===== src/rtl/stepper_seq.sv =====
// Stepper-motor move sequencer: accepts move commands, times each step with a
// programmable period counter and drives the 4-bit coil pattern directly.
module stepper_seq #(
  parameter int unsigned CNT_W   = 28,
  parameter int unsigned STEPS_W = 16,
  parameter int unsigned POS_W   = 24
) (
  input  logic               clk,
  input  logic               rst,
  input  logic               cmd_valid,
  output logic               cmd_ready,
  input  logic [STEPS_W-1:0] cmd_steps,
  input  logic               cmd_dir,
  input  logic               cmd_half,
  input  logic [CNT_W-1:0]   cmd_period,
  input  logic               abort,
  output logic [3:0]         coils,
  output logic               busy,
  output logic               step_pulse,
  output logic               done,
  output logic               aborted,
  output logic [POS_W-1:0]   position,
  output logic               state_dbg
);

  // Handshake: a command transfers on any rising clk edge where cmd_valid and
  // cmd_ready are both high; cmd_ready depends only on state, never on cmd_valid,
  // and a command offered while cmd_ready is low is dropped, not held.

  typedef enum logic {
    IDLE = 1'b0,
    RUN  = 1'b1
  } state_t;

  state_t             state_q, state_d;
  logic [2:0]         idx_q, idx_d;
  logic [3:0]         coils_q, coils_d;
  logic [CNT_W-1:0]   cnt_q, cnt_d;
  logic [CNT_W-1:0]   period_q, period_d;
  logic [STEPS_W-1:0] remaining_q, remaining_d;
  logic               dir_q, dir_d;
  logic               half_q, half_d;
  logic [POS_W-1:0]   position_q, position_d;
  logic               step_pulse_q, step_pulse_d;
  logic               done_q, done_d;
  logic               aborted_q, aborted_d;
  logic [2:0]         stride;
  logic               step_due;

  function automatic logic [3:0] phase_pattern(input logic [2:0] i);
    logic [3:0] p;
    case (i)
      3'd0:    p = 4'b0001;
      3'd1:    p = 4'b0011;
      3'd2:    p = 4'b0010;
      3'd3:    p = 4'b0110;
      3'd4:    p = 4'b0100;
      3'd5:    p = 4'b1100;
      3'd6:    p = 4'b1000;
      default: p = 4'b1001;
    endcase
    return p;
  endfunction

  assign stride   = half_q ? 3'd1 : 3'd2;
  assign step_due = (cnt_q == period_q - CNT_W'(1));

  always_comb begin
    state_d      = state_q;
    idx_d        = idx_q;
    cnt_d        = cnt_q;
    period_d     = period_q;
    remaining_d  = remaining_q;
    dir_d        = dir_q;
    half_d       = half_q;
    position_d   = position_q;
    step_pulse_d = 1'b0;
    done_d       = 1'b0;
    aborted_d    = 1'b0;

    case (state_q)
      IDLE: begin
        // abort is meaningless here, so a simultaneous command still goes in
        if (cmd_valid) begin
          dir_d    = cmd_dir;
          half_d   = cmd_half;
          period_d = (cmd_period == '0) ? CNT_W'(1) : cmd_period;
          cnt_d    = '0;
          if (cmd_steps == '0) begin
            done_d = 1'b1;
          end else begin
            remaining_d = cmd_steps;
            state_d     = RUN;
          end
        end
      end

      RUN: begin
        if (abort) begin
          state_d     = IDLE;
          aborted_d   = 1'b1;
          remaining_d = '0;
          cnt_d       = '0;
        end else if (step_due) begin
          cnt_d        = '0;
          idx_d        = dir_q ? (idx_q + stride) : (idx_q - stride);
          position_d   = dir_q ? (position_q + POS_W'(1)) : (position_q - POS_W'(1));
          step_pulse_d = 1'b1;
          remaining_d  = remaining_q - STEPS_W'(1);
          if (remaining_q == STEPS_W'(1)) begin
            state_d = IDLE;
            done_d  = 1'b1;
          end
        end else begin
          cnt_d = cnt_q + CNT_W'(1);
        end
      end

      default: state_d = IDLE;
    endcase

    // Coils follow the new index on the same edge; in IDLE they hold for torque.
    coils_d = phase_pattern(idx_d);
  end

  always_ff @(posedge clk) begin
    if (rst) begin
      state_q      <= IDLE;
      idx_q        <= 3'd0;
      coils_q      <= 4'b0001;
      cnt_q        <= '0;
      period_q     <= CNT_W'(1);
      remaining_q  <= '0;
      dir_q        <= 1'b1;
      half_q       <= 1'b0;
      position_q   <= '0;
      step_pulse_q <= 1'b0;
      done_q       <= 1'b0;
      aborted_q    <= 1'b0;
    end else begin
      state_q      <= state_d;
      idx_q        <= idx_d;
      coils_q      <= coils_d;
      cnt_q        <= cnt_d;
      period_q     <= period_d;
      remaining_q  <= remaining_d;
      dir_q        <= dir_d;
      half_q       <= half_d;
      position_q   <= position_d;
      step_pulse_q <= step_pulse_d;
      done_q       <= done_d;
      aborted_q    <= aborted_d;
    end
  end

  assign cmd_ready  = (state_q == IDLE);
  assign busy       = (state_q == RUN);
  assign state_dbg  = state_q;
  assign coils      = coils_q;
  assign step_pulse = step_pulse_q;
  assign done       = done_q;
  assign aborted    = aborted_q;
  assign position   = position_q;

endmodule


===== config.mk =====
export PLATFORM = ihp-sg13g2
export DESIGN_NAME = stepper_seq
export DESIGN_NICKNAME = d
export VERILOG_FILES = /design/src/rtl/stepper_seq.sv
export SDC_FILE = /design/constraint.sdc
export NUM_CORES = 1
export LEC_CHECK = 0
export BUFFER_PORTS_ARGS = -buffer_cell sg13g2_buf_4
export CORE_ASPECT_RATIO = 1.75
export CORE_MARGIN = 25
export CORE_UTILIZATION = 54
export CTS_CLUSTER_DIAMETER = 30
export DETAILED_ROUTE_END_ITERATION = 7
export GPL_TIMING_DRIVEN = 0
export PLACE_DENSITY = 0.88
export SYNTH_ARGS = -nofsm -noshare
export SYNTH_HDL_FRONTEND = slang
export SYNTH_SLANG_ARGS = --single-unit

===== constraint.sdc =====
create_clock -name clk -period 2.1 [get_ports clk]
set_input_delay 0 -clock clk [delete_from_list [all_inputs] [get_ports clk]]
set_output_delay 0 -clock clk [all_outputs]
set_load 0.02 [all_outputs]

---- Word-level counts from Yosys, hierarchy flattened ----
Index checks and enable logic that the tools add are counted.
Widths: inputs -> output; s select.
word-level totals
  output and inout port bits .............. 34
  logic and storage cells ................. 71
  flip-flop bits (word level) ............. 109
  input port bits ......................... 50
operators by class
  reduce and logical (&&, ||, !) cells .... 8
  bitwise operators ....................... 2
  $add $sub $neg .......................... 7
  equal/unequal tests ..................... 11
  mux-type cells .......................... 31
operators by type and width
  kind                   number
  $mux 28                4
  $mux 16                4
  $pmux 28 s2            1
  $pmux 16 s2            1
  $add 28x1->28 const B  1
  $eq 28x28->1           1
  $logic_not 28->1       1
  $pmux 4 s7             1
  $sub 28x1->28 const B  1
  $add 24x1->24 const B  1
  $mux 24                1
  $sub 24x1->24 const B  1
  $eq 16x1->1 const B    1
  $logic_not 16->1       1
  $sub 16x1->16 const B  1
  $mux 1                 12
  $mux 3                 4
  $eq 3x3->1 const B     3
  $eq 3x2->1 const B     2
  $reduce_and 3->1       2
  $ne 2x2->1 const B     2
  $pmux 1 s2             2
  $add 3x2->3            1
  $eq 3x1->1 const B     1
  other kinds (8)        9

---- Logic depth before layout (Yosys ltp) ----
Gate-level depths: netlist of the first run.
  word-level depth ........................ 8
  depth in mapped cells ................... 14
  gate-level depth less buffers ........... 9

---- Least setup slack after synthesis of the first run ----
Ideal clock, no wire load.
  kind .................................... reg2reg
  start ................................... register period_q[0]
  end ..................................... register remaining_q[11]
  path slack .............................. 112 ps
  data arrival time ....................... 1862 ps
  required time ........................... 1974 ps
  cell stages (with the launch flop) ...... 15
  buffers on the path ..................... 5
  path through ............................ dfrbpq_1 buf_8 nor4_2 nand4_1 buf_4 nor4_2 mux2_1 nand3_1 and4_1 buf_8 buf_16 a21oi_2 buf_8 a221oi_1 nor3_2
on the way
  longest elaborated chain between the ends .. 4
RTL lines
  what                               RTL line  source
  start, declared                    39        logic [CNT_W-1:0] period_q, period_d;
  start signal, assigned             145       period_q <= period_d;
  $sub 28x1->28                      66        assign step_due = (cnt_q == period_q - CNT_W'(1));
  $eq 28x28->1                       66
  $ne 3x2->1 (no source line)        -
  $reduce_and 3->1 (no source line)  -
  end signal, assigned               146       remaining_q <= remaining_d;
  end, declared                      40        logic [STEPS_W-1:0] remaining_q, remaining_d;
No other way between the ends.
A chain may end at the register's enable or synchronous reset.

---- Final worst setup path of the first run ----
  start ................................... register period_q[1]
  end ..................................... register coils_q[2] (netlist: coils[2])
on the way
  longest elaborated chain between the ends .. 7
  elaborated cells between the ends (all ways) .. 13
  those cells by class .................... 1 x add/sub; 7 x eq/ne; 4 x mux; 1 x reduce/logical
RTL lines
  what                                RTL line  source
  $sub 28x1->28 (*)                   66
  $eq 28x28->1 (*)                    66
  $mux 3 (*)                          104       end else if (step_due) begin
  $mux 3 (*)                          99        if (abort) begin
  $mux 3 (*)                          81        case (state_q)
  $eq 3x3->1 (tied with other cells)  52        case (i)
  $pmux 4 s7 (*)                      52
  end signal, assigned                143       coils_q <= coils_d;
  end, declared                       37        logic [3:0] coils_q, coils_d;
Every way passes the cells marked *; elsewhere a longest branch is shown, timed or not.

==> impl_results.rst, run 1 <==
.. list-table::
   :header-rows: 1

   * - Metric
     - Value
   * - Period utilisation layout
     - 112.7%
   * - Clock tree from TritonCTS
     - built
   * - Placed standard-cell area
     - 0.01534 mm^2
   * - Leading cell type in the layout, fill and taps excluded
     - buf_1
   * - Count of vias placed by the detailed router
     - 8,316
   * - Critical path cell sequence
     - nor4_2, buf_4, nand4_1, buf_4, nor4_2, mux2_1, nand3_1, and4_1, buf_8, buf_8, nand2_2, buf_2, a221oi_1, and4_1
   * - Worst path setup slack after routing
     - -0.2660 ns
   * - Relative slew margins
     - 83.38%
   * - Initial DRT Pass Iterations
     - 5
   * - Fin area
     - 0.01837 mm^2
   * - Clock Latency Late Sink
     - 0.30 ns
   * - Largest net degree at the start of global routing
     - 17
   * - Antenna Cells
     - 0
   * - Die area
     - 0.04286 mm^2
   * - Number of DRC violations after detailed-routing iteration 0
     - 934
   * - Final worst path period need
     - approximately 2.4 ns
   * - Reg-to-reg startpoint
     - period_q[1]$_SDFFE_PP0P_
   * - Floorplan die width
     - 167.6 um
   * - WHS Path Cells
     - 4
   * - Syn_area_per_cell
     - 14.53 um^2
   * - Yosys warning count
     - 1
   * - Number of flip-flops and latches in the synthesized netlist
     - 109
   * - Global routing Metal2 resource utilization
     - 29.47%
   * - Gp weighted congestion
     - 0.5374
   * - Routed Wire Length
     - ~37 mm
   * - Sum of net half-perimeters after detailed placement
     - roughly 24 mm
   * - Worst endpoint required time
     - roughly 2.3 ns
   * - CP Capture Type
     - flop
   * - Global routing usage on Metal3
     - 12.60%
   * - Fraction of final layout cells with drive strength greater than 1
     - 17.17%
   * - Largest stage delay on the critical path
     - about 0.22 ns
   * - Max-fanout violation count
     - 1
   * - Final Instance Count excl. Fillers
     - 1,258
   * - Setup violators final
     - 76
   * - Fmax achieved
     - 422.7 MHz
   * - Global Route Metal4 Usage
     - approximately 2.2%
   * - R2R setup slack
     - -0.27 ns
   * - Residual DRC
     - 0
   * - Synth Instances
     - between 800 and 900
   * - Clock root buffer master
     - buf_8
   * - Average routed wire per standard cell
     - roughly 29 um
   * - Hold Path Sink
     - cnt_q[0]$_SDFFE_PP0P_
   * - Result of the run
     - finished with violations
   * - Worst-path maximum fanout
     - 5
   * - Slew Viols, Final
     - 0
   * - HP Start
     - cmd_valid
   * - Actual transition at the worst max-transition pin
     - 0.4168 ns
   * - Overall fraction of global-route tracks in use
     - 10.50%
   * - Number of rows in the core area
     - 54
   * - Post-route worst hold slack
     - 0.05634 ns
   * - Overall overflow remaining after global route
     - 0
   * - Endpoint of the most critical register-to-register path
     - coils[2]$_SDFF_PP0_
   * - Max-cap violations
     - 0
   * - Maximum level of the CTS H-tree
     - 4
   * - Number of buffers added by the clock tree synthesis step
     - 17
   * - Nature of the critical path startpoint
     - flop
   * - Number of tap cells added at floorplan
     - 0
   * - Most used cells in the layout excluding fill and tap cells
     - buf_1 (119), nand2_1 (113), tiehi (109)
   * - Number of distinct standard cells referenced by the synthesized netlist
     - 35
   * - Critical path start-end classification
     - reg2reg
   * - Worst-case clock buffer depth
     - 2
   * - Area added between synthesis and finish
     - 40.65%
   * - CP bufs+invs
     - 5
   * - Final Hold Vio Count
     - 0
   * - Seq/Total Area, Yosys
     - 40.88%
   * - Category of cells accounting for the largest share of critical-path delay
     - simple AND/OR/NAND/NOR gates
   * - WP data arrival
     - 2.53 ns
   * - DRT antenna net count
     - 0
   * - Wire length of the first global-routing pass
     - 51.34 mm
   * - Leakage power summed over all cells
     - ~520 nW
   * - DP Cell Count
     - 1,130
   * - Via density
     - 6.610
   * - Antenna violations before repair
     - 0
   * - Total core area
     - around 0.024 mm^2
   * - Setup repair after global routing missed its margin
     - true
   * - Ratio of total power to cell area
     - 297.7 mW/mm^2
   * - Nets@finish
     - about 1,300
   * - Peak-usage layer in the global routing report
     - Metal2
   * - Worst vdd rail ir drop
     - 5620 uV
   * - Number of cell instances on the worst register-to-register path
     - 14
   * - Syn Std Cell Area
     - 0.01306 mm^2
   * - Post-Route Skew
     - around 0.0054 ns
   * - Vias in the first global route
     - 7,298
   * - Port Buffers
     - 83
   * - Sink Count
     - roughly 110
   * - Num ports
     - 84
   * - Worst min-delay path category
     - in2reg
   * - Starting utilization of the core area
     - 54.64%
   * - Slowest stage cell, crit path
     - and4_1
   * - Floorplan die height
     - 255.8 um
   * - Clock slew seen by the registers of the worst setup and hold paths
     - around 0.03 ns
   * - Failing checks
     - fanout limit, setup timing
## repair_timing
action,CTS,global route
setup buffers,36,31
setup endpoints to repair,77,77
hold buffers,50,0
hold endpoints to repair,48,0
pin swaps,67,40
gates resized for setup,98,36
## power by group
part | total [mW] | switching (mW) | internal (mW)
Clock | 1.76 | 0.617 | 1.15
Combinational | 0.780 | 0.395 | 0.385
Sequential | 2.93 | 0.0455 | 2.88
Total | 5.47 | 1.06 | 4.41
## worst min-delay path: cells and delay by family
kind | cells | cell delay, ns
muxes | 1 | 0.11
buffers and inverters | 1 | 0.08
and+or+nand+nor | 2 | 0.12
## cells by family (layout without fill, tap and decap cells)
logic type | after synthesis | after routing | synth area share [%]
buf+inv | 103 | 354 | 6.778
simple gates | 464 | 464 | 32.06
xor+xnor | 71 | 71 | 7.889
mux | 16 | 16 | 2.222
other cells | 1 | 109 | 0.05556
flops | 109 | 109 | 40.88
compound gates | 135 | 135 | 10.12
## metrics by stage
stage               power [mW]  util (%)  setup TNS (ns)  setup WS [ns]
CTS                      5.382     74.73          -4.026        -0.1034
global placement         3.439     62.96          -13.52        -0.2918
floorplan                3.282         -               0         0.1118
finish                   5.469     76.86          -11.45        -0.2660
detailed placement       3.478     64.18          -41.73        -0.7214
global route             5.609     76.86          -20.83        -0.3809
## flip-flops by register name, indices dropped and copies added, names as in the netlist
register / count
coils: 4
done: 1
busy: 1
dir_q: 1
period_q: 28
position: 24
half_q: 1
step_pulse: 1
idx_q: 3
remaining_q: 16
aborted: 1
cnt_q: 28
## routing by layer
metal	vias up	wire length, um
Metal1	3776	-
Metal2	3738	18290
Metal3	777	12650
Metal4	25	5893
Metal5	-	112
## worst max path at each step
stage	startpoint	to	slack (ns)	cells after the start
global placement	period_q[0]$_SDFFE_PP1P_	coils[1]$_SDFF_PP0_	-0.29	12
CTS	period_q[0]$_SDFFE_PP1P_	position[15]$_SDFFE_PP0P_	-0.10	17
floorplan	period_q[0]$_SDFFE_PP1P_	remaining_q[11]$_SDFFE_PP0P_	0.11	14
global route	period_q[1]$_SDFFE_PP0P_	coils[2]$_SDFF_PP0_	-0.38	14
finish	period_q[1]$_SDFFE_PP0P_	coils[2]$_SDFF_PP0_	-0.27	14
detailed placement	period_q[0]$_SDFFE_PP1P_	remaining_q[11]$_SDFFE_PP0P_	-0.72	16
## synth_stat cells (all sizes together)
cell type    n  area [um^2]
nand4       20        217.7
nand3       46        417.3
or3          7        88.91
or4          9        130.6
nand2b      22        199.6
nand2      114        827.4
xor2        37        537.1
xnor2       34        493.5
a21oi       58        531.6
nand3b       9        114.3
inv         30        163.3
and2        19        172.4
tiehi        1        7.258
a21o         6        76.20
nor2       103        751.2
buf         73        722.1
and4        13        188.7
nor2b       23        208.7
or2         12        108.9
a221oi       9        130.6
o21ai       50        453.6
nor4        31        381.0
nor3        31        317.5
mux2        16        290.3
a22oi       12        130.2
and3         5        63.50
dfrbpq     109         5340
## area by class of cell
class	count	area, um^2
multi-input combinational	686	7089
fill	891	5532
sequential	109	5347
timing repair buffer	238	3378
buffer	66	840.1
tie	109	791.1
clock buffer	17	749.3
inverter	30	163.3
clock inverter	3	16.33
(Power assumes the default switching activity.)
==> inputs of run 2 (changes only) <==
--- a/config.mk
+++ b/config.mk
@@ -11,8 +11,9 @@
 export CORE_UTILIZATION = 54
 export CTS_CLUSTER_DIAMETER = 30
 export DETAILED_ROUTE_END_ITERATION = 7
-export GPL_TIMING_DRIVEN = 0
+export GPL_TIMING_DRIVEN = 1
 export PLACE_DENSITY = 0.88
+export SKIP_LAST_GASP = 1
 export SYNTH_ARGS = -nofsm -noshare
 export SYNTH_HDL_FRONTEND = slang
 export SYNTH_SLANG_ARGS = --single-unit
==> run 2 against run 1 <==
Net effect:
- the flow finishes with violations (fanout limit)
- via count shrank 14%
- worst hold slack lost 0.036 ns
- setup slack gained 0.30 ns
- clock power is essentially flat
- total power shrank 3.6%
- sequential power is essentially flat
- combinational power shrank 21%
==> impl_results.rst, run 2 (synthesized netlist as in run 1, its figures left out) <==
.. list-table::
   :header-rows: 1

   * - Metric
     - Value
   * - Slew Viols, Final
     - 0
   * - Final worst path period need
     - about 2.1 ns
   * - Total core area
     - 0.02391 mm^2
   * - Number of inserted filler cells in the final layout
     - 1,103
   * - Leading cell type in the layout, fill and taps excluded
     - nand2_1
   * - Area of the multi-input gates
     - 0.006916 mm^2
   * - Sum of net half-perimeters after detailed placement
     - 22.01 mm
   * - Max-fanout violation count
     - 1
   * - WP data arrival
     - 2.24 ns
   * - Largest stage delay on the critical path
     - 0.26 ns
   * - Sink Count
     - around 110
   * - Fraction of final layout cells with drive strength greater than 1
     - 12.48%
   * - Worst endpoint required time
     - 2.27 ns
   * - Clock network fraction of design power
     - 33.0%
   * - Number of rows in the core area
     - 54
   * - Port Buffers
     - 83
   * - Count of vias placed by the detailed router
     - 7,138
   * - Routed Wire Length
     - 28.52 mm
   * - Number of tap cells added at floorplan
     - 0
   * - Via density
     - about 6
   * - Gp weighted congestion
     - 0.5414
   * - Relative slew margins
     - approximately 84%
   * - Power spent charging and discharging nets
     - 0.9567 mW
   * - Antenna violations before repair
     - 0
   * - Fmax achieved
     - 483.2 MHz
   * - Floorplan die height
     - approximately 260 um
   * - Vias in the first global route
     - slightly below 7,000
   * - Largest net degree at the start of global routing
     - 17
   * - Nature of the critical path startpoint
     - flop
   * - Final Hold Vio Count
     - 0
   * - Worst vdd rail ir drop
     - 13,380 uV
   * - Overall fraction of global-route tracks in use
     - between 8 and 9%
   * - DRT antenna net count
     - 0
   * - Share of total power in combinational logic
     - 11.7%
   * - Average routed wire per standard cell
     - between 20 and 25 um
   * - Wire length of the first global-routing pass
     - ~45 mm
   * - Sw Ratio
     - roughly 18%
   * - Max-cap violations
     - 0
   * - Clock root buffer master
     - buf_8
   * - Internal power
     - 4.316 mW
   * - Nets@finish
     - roughly 1,200
   * - Slowest stage cell, crit path
     - or4_1
   * - Area added between synthesis and finish
     - 29.50%
   * - Failing checks
     - fanout limit
   * - Clock Latency Late Sink
     - 0.31 ns
   * - Worst-path maximum fanout
     - 8
   * - Floorplan die width
     - roughly 170 um
   * - Clock slew seen by the registers of the worst setup and hold paths
     - around 0.03 ns
   * - Setup violators final
     - 0
   * - Most used cells in the layout excluding fill and tap cells
     - nand2_1 (113), dfrbpq_1 (109), tiehi (109)
   * - Pre-CTS setup slack
     - -0.01541 ns
   * - Result of the run
     - finished with violations
   * - Category of cells accounting for the largest share of critical-path delay
     - simple AND/OR/NAND/NOR gates
   * - Critical path cell sequence
     - buf_1, or4_1, or4_1, o21ai_1, o21ai_1, nor4_2, and4_2, buf_8, nand4_1, buf_1, xnor2_1, nor3_1
   * - Post-Route Utilization
     - 70.77%
   * - Clock tree from TritonCTS
     - built
   * - Sequential fraction of design power
     - 55.3%
   * - Actual transition at the worst max-transition pin
     - 0.3927 ns
   * - Num ports
     - 84
   * - Starting utilization of the core area
     - 54.64%
   * - Worst min-delay path category
     - in2reg
   * - CP bufs+invs
     - 3
   * - Post-Route Skew
     - 0.01538 ns
   * - Antenna Cells
     - 0
   * - Maximum level of the CTS H-tree
     - 4
   * - Metal3 layer wire length in the routed design
     - between 10 and 15 mm
   * - Final TNS setup
     - 0 ns
   * - Worst-case clock buffer depth
     - 2
   * - Period utilisation layout
     - between 90% and 100%
   * - Residual DRC
     - 0
   * - Leakage power summed over all cells
     - 554.6 nW
   * - Die area
     - 0.04286 mm^2
   * - Metal2 wire length
     - 16.32 mm
   * - Number of buffers added by the clock tree synthesis step
     - 17
   * - Sum of Metal4 wire segment lengths after detailed routing
     - 1.763 mm
   * - Critical path start-end classification
     - reg2reg
   * - Sequential standard cell area
     - approximately 0.0053 mm^2
   * - Ratio of total power to cell area
     - about 310 mW/mm^2
   * - Overall overflow remaining after global route
     - 0
   * - Initial DRT Pass Iterations
     - 5
   * - Worst path setup slack after routing
     - 0.03061 ns
   * - CP Capture Type
     - flop
   * - Number of DRC violations after detailed-routing iteration 0
     - 593
-- run 2: cell types whose count changed in the layout (fill, tap and decap cells not counted), sizes merged --
cell | previous run | this run
dlygate4sd3 | 50 | 46
buf | 271 | 211
-- run 2: tightest hold or removal path: stages --
cell      delay [ns]
buf_4           0.06
a22oi_1         0.07
nand2b_1        0.08
a21oi_1         0.06
-- run 2: through the flow --
step | cells | hold WS [ns] | cell area (um^2) | power [mW]
after floorplan | 1007 | 0.09047 | 13850 | 3.282
after global placement | 1119 | 0.1461 | 15220 | 3.460
after detailed placement | 1119 | 0.1453 | 15220 | 3.472
after CTS | 1185 | 0.003707 | 16740 | 5.266
after global routing | 1194 | 0.01424 | 16920 | 5.429
final | 1194 | 0.02076 | 16920 | 5.273
-- run 2: worst paths after layout --
check	start	endpoint	slack, ns	cells past startpoint
max	period_q[0]$_SDFFE_PP1P_	coils[1]$_SDFF_PP0_	0.03	12
min	cmd_steps[1]	remaining_q[1]$_SDFFE_PP0P_	0.02	4
max reg2reg	period_q[0]$_SDFFE_PP1P_	coils[1]$_SDFF_PP0_	0.03	12
min reg2reg	remaining_q[12]$_SDFFE_PP0P_	remaining_q[12]$_SDFFE_PP0P_	0.32	2
-- run 2: final cells by class --
cell class	instances	area share (%)
Timing Repair Buffer	240	17.39
Clock inverter	3	0.09652
Tie cell	109	4.676
Multi-Input combinational cell	686	40.88
Inverter	30	0.9652
Clock buffer	17	4.429
Sequential cell	109	31.56
-- run 2: routing by layer --
layer	GRT usage [%]	up-vias	part of all wire [%]
Metal5	0	-	0
Metal3	11.22	299	37
Metal1	-	3641	-
Metal2	26.20	3196	57
Metal4	0.3251	2	6.2
-- run 2: timing repair --
item | in CTS | in global routing
hold endpoints to repair | 46 | 0
setup buffers | 0 | 9
resized for setup | 1 | 19
gates cloned | 0 | 0
pin swaps | 0 | 5
endpoints found under the setup margin | 8 | 74
hold buffers | 46 | 0
-- run 2: power by group through the flow --
stage / clock, mW / sequential, mW / combinational, mW
CTS: 1.76 / 2.92 / 0.589
detailed placement: 0 / 2.94 / 0.530
floorplan: 0 / 2.93 / 0.351
global route: 1.83 / 2.92 / 0.675
finish: 1.74 / 2.92 / 0.617
global placement: 0 / 2.94 / 0.521
==> inputs of run 3 (changes only) <==
--- a/config.mk
+++ b/config.mk
@@ -12,6 +12,7 @@
 export CTS_CLUSTER_DIAMETER = 30
 export DETAILED_ROUTE_END_ITERATION = 7
 export GPL_TIMING_DRIVEN = 1
+export MAX_ROUTING_LAYER = Metal4
 export PLACE_DENSITY = 0.88
 export SKIP_LAST_GASP = 1
 export SYNTH_ARGS = -nofsm -noshare
==> run 3 against run 2 <==
Net effect:
- the flow still finishes with violations (fanout limit)
- register-to-register slack better by 0.02 ns
- die area stayed put
- sequential power hardly changed
- final area hardly changed
- final cell count is 0.17% lower
- flip-flop and latch count stayed put
- critical path depth is 1 higher
- non-clock buffer count is 2 lower
- critical endpoint unchanged
==> impl_results.rst, run 3 (synthesized netlist as in run 1, its figures left out) <==
.. list-table::
   :header-rows: 1

   * - Metric
     - Value
   * - Result of the run
     - finished with violations
   * - Failing checks
     - fanout limit
   * - CP bufs+invs
     - 4
   * - Antenna Cells
     - 0
   * - Number of tap cells added at floorplan
     - 0
   * - Cell occurring most often along the worst timing path
     - nor3_1
   * - Num ports
     - 84
   * - Overall power
     - roughly 5.3 mW
   * - Period utilisation layout
     - between 90% and 100%
   * - Area added between synthesis and finish
     - 29.51%
   * - Slew Viols, Final
     - 0
   * - Number of cell instances on the worst register-to-register path
     - 13
   * - Placed standard-cell area
     - 0.01522 mm^2
   * - Clock slew seen by the registers of the worst setup and hold paths
     - 0.03 ns
   * - Max-fanout violation count
     - 1
   * - Final Instance Count excl. Fillers
     - ~1,200
   * - Sum of net half-perimeters after detailed placement
     - 22.01 mm
   * - Most used cells in the layout excluding fill and tap cells
     - nand2_1 (113), dfrbpq_1 (109), tiehi (109)
   * - Critical path cell sequence
     - nor4_2, buf_2, buf_2, nand4_1, nor3_1, nor3_1, nor4_2, and4_2, buf_8, nand4_1, buf_1, xnor2_1, nor3_1
   * - HP Start
     - cmd_steps[1]
   * - Post-route worst hold slack
     - 0.01412 ns
   * - Starting utilization of the core area
     - between 50% and 60%
   * - Power spent charging and discharging nets
     - 0.9545 mW
   * - Post-Route Skew
     - 0.01188 ns
   * - Share of total power in combinational logic
     - 11.7%
   * - Hold Path Sink
     - remaining_q[1]$_SDFFE_PP0P_
   * - Reg-to-reg startpoint
     - period_q[1]$_SDFFE_PP0P_
   * - Ratio of total power to cell area
     - 311.5 mW/mm^2
   * - CP Capture Type
     - flop
   * - Worst min-delay path category
     - in2reg
   * - Pre-CTS setup slack
     - -0.01541 ns
   * - Critical path start-end classification
     - reg2reg
   * - Worst path setup slack after routing
     - 0.05454 ns
   * - Number of inserted filler cells in the final layout
     - 1,102
   * - Largest stage delay on the critical path
     - 0.22 ns
   * - Final Hold Vio Count
     - 0
   * - R2R setup slack
     - 0.05 ns
   * - Category of cells accounting for the largest share of critical-path delay
     - simple AND/OR/NAND/NOR gates
   * - Vias in the first global route
     - 6,863
   * - Via density
     - 5.984
   * - Nets@finish
     - roughly 1,200
   * - Sequential fraction of design power
     - a little under three fifths
   * - Antenna violations before repair
     - 0
   * - Max-cap violations
     - 0
   * - Average routed wire per standard cell
     - 23.88 um
   * - Leading cell type in the layout, fill and taps excluded
     - nand2_1
   * - DP Cell Count
     - 1,119
   * - Routed Wire Length
     - ~28 mm
   * - Number of DRC violations after detailed-routing iteration 0
     - a little under 600
   * - Endpoint of the most critical register-to-register path
     - coils[1]$_SDFF_PP0_
   * - Setup violators final
     - 0
   * - Actual transition at the worst max-transition pin
     - around 0.38 ns
   * - Die area
     - 0.04286 mm^2
   * - Internal power
     - 4.316 mW
   * - Total core area
     - about 0.024 mm^2
   * - Wire length of the first global-routing pass
     - approximately 45 mm
   * - DRT antenna net count
     - 0
   * - Number of rows in the core area
     - 54
   * - Final worst path period need
     - around 2.0 ns
   * - WP data arrival
     - 2.21 ns
   * - Worst vdd rail ir drop
     - 13,400 uV
   * - Overall overflow remaining after global route
     - 0
   * - Gp weighted congestion
     - 0.6752
   * - Clock tree from TritonCTS
     - built
   * - Fraction of final layout cells with drive strength greater than 1
     - 12.42%
   * - Residual DRC
     - 0
   * - Post-Route Utilization
     - between 70 and 80%
   * - Initial DRT Pass Iterations
     - 4
   * - Worst-path maximum fanout
     - 8
   * - Sw Ratio
     - 18.11%
   * - Fin area
     - around 0.017 mm^2
   * - WHS Path Cells
     - 4
   * - Maximum level of the CTS H-tree
     - 4
   * - Clock Latency Late Sink
     - ~0.3 ns
   * - Overall fraction of global-route tracks in use
     - 12.47%
   * - Port Buffers
     - between 80 and 90
   * - Largest net degree at the start of global routing
     - 17
   * - Worst endpoint required time
     - between 2 and 2.5 ns
   * - Clock root buffer master
     - buf_8
   * - Slowest stage cell, crit path
     - and4_2
   * - Final TNS setup
     - 0 ns
   * - Relative slew margins
     - a little over four fifths
   * - Number of buffers added by the clock tree synthesis step
     - 17
   * - Count of vias placed by the detailed router
     - 7,133
   * - Worst-case clock buffer depth
     - 2
   * - Floorplan die height
     - approximately 260 um
   * - Sink Count
     - between 100 and 150
   * - Fmax achieved
     - just under 500 MHz
   * - Nature of the critical path startpoint
     - flop
   * - Floorplan die width
     - 167.6 um
   * - Leakage power summed over all cells
     - 554.8 nW
   * - Clock network fraction of design power
     - 33.0%
==> run 3: cell count changes in the layout (fill, tap and decap cells not counted) <==
cell / previous run / this run
buf_2: 12 / 10
buf_1: 86 / 85
nor4_2: 9 / 10
nor3_1: 24 / 25
buf_8: 8 / 9
nor3_2: 7 / 6
nor4_1: 22 / 21
==> run 3: tightest hold or removal path: cells and delay by family <==
family	cells	cell delay [ns]
AO/OA/AOI/OAI	2	0.13
AND/OR/NAND/NOR	1	0.08
buffers and inverters	1	0.06
==> run 3: power by group through the flow <==
| stage | clock [mW] | combinational [mW] | sequential, mW |
|---|---|---|---|
| finish | 1.74 | 0.616 | 2.92 |
| global route | 1.84 | 0.673 | 2.92 |
| CTS | 1.76 | 0.589 | 2.92 |
| detailed placement | 0 | 0.530 | 2.94 |
| global placement | 0 | 0.521 | 2.94 |
| floorplan | 0 | 0.351 | 2.93 |
==> run 3: routing by layer <==
metal	GRT usage (%)	routed length, um	up-vias
Metal2	26.20	16400	3192
Metal5	-	0	-
Metal3	11.24	10410	303
Metal4	0.3251	1642	0
Metal1	-	-	3638
==> run 3: area by class of cell <==
type	count	area, um^2	share of cell area, %
Tie cell	109	791.1	4.676
Sequential cell	109	5340	31.56
Clock inverter	3	16.33	0.09651
Inverter	30	163.3	0.9651
Multi-Input combinational cell	686	6920	40.90
Clock buffer	17	749.3	4.429
Timing Repair Buffer	238	2939	17.37
==> run 3: what timing repair did <==
| item | in CTS | in global routing |
|---|---|---|
| gates resized for setup | 1 | 20 |
| pin swaps | 0 | 7 |
| hold endpoints to repair | 46 | 0 |
| setup buffers | 0 | 8 |
| endpoints found under the setup margin | 8 | 73 |
| hold buffers | 46 | 0 |
==> run 3: worst max path at each step <==
stage                              from                           end  cells after the start
2_1_floorplan  period_q[0]$_SDFFE_PP1P_  remaining_q[11]$_SDFFE_PP0P_                     14
3_3_place_gp   period_q[0]$_SDFFE_PP1P_      position[9]$_SDFFE_PP0P_                     14
3_5_place_dp   period_q[0]$_SDFFE_PP1P_     position[16]$_SDFFE_PP0P_                     14
4_1_cts        period_q[0]$_SDFFE_PP1P_        cnt_q[23]$_SDFFE_PP0P_                     13
5_1_grt        period_q[0]$_SDFFE_PP1P_           coils[1]$_SDFF_PP0_                     13
6_report       period_q[1]$_SDFFE_PP0P_           coils[1]$_SDFF_PP0_                     13
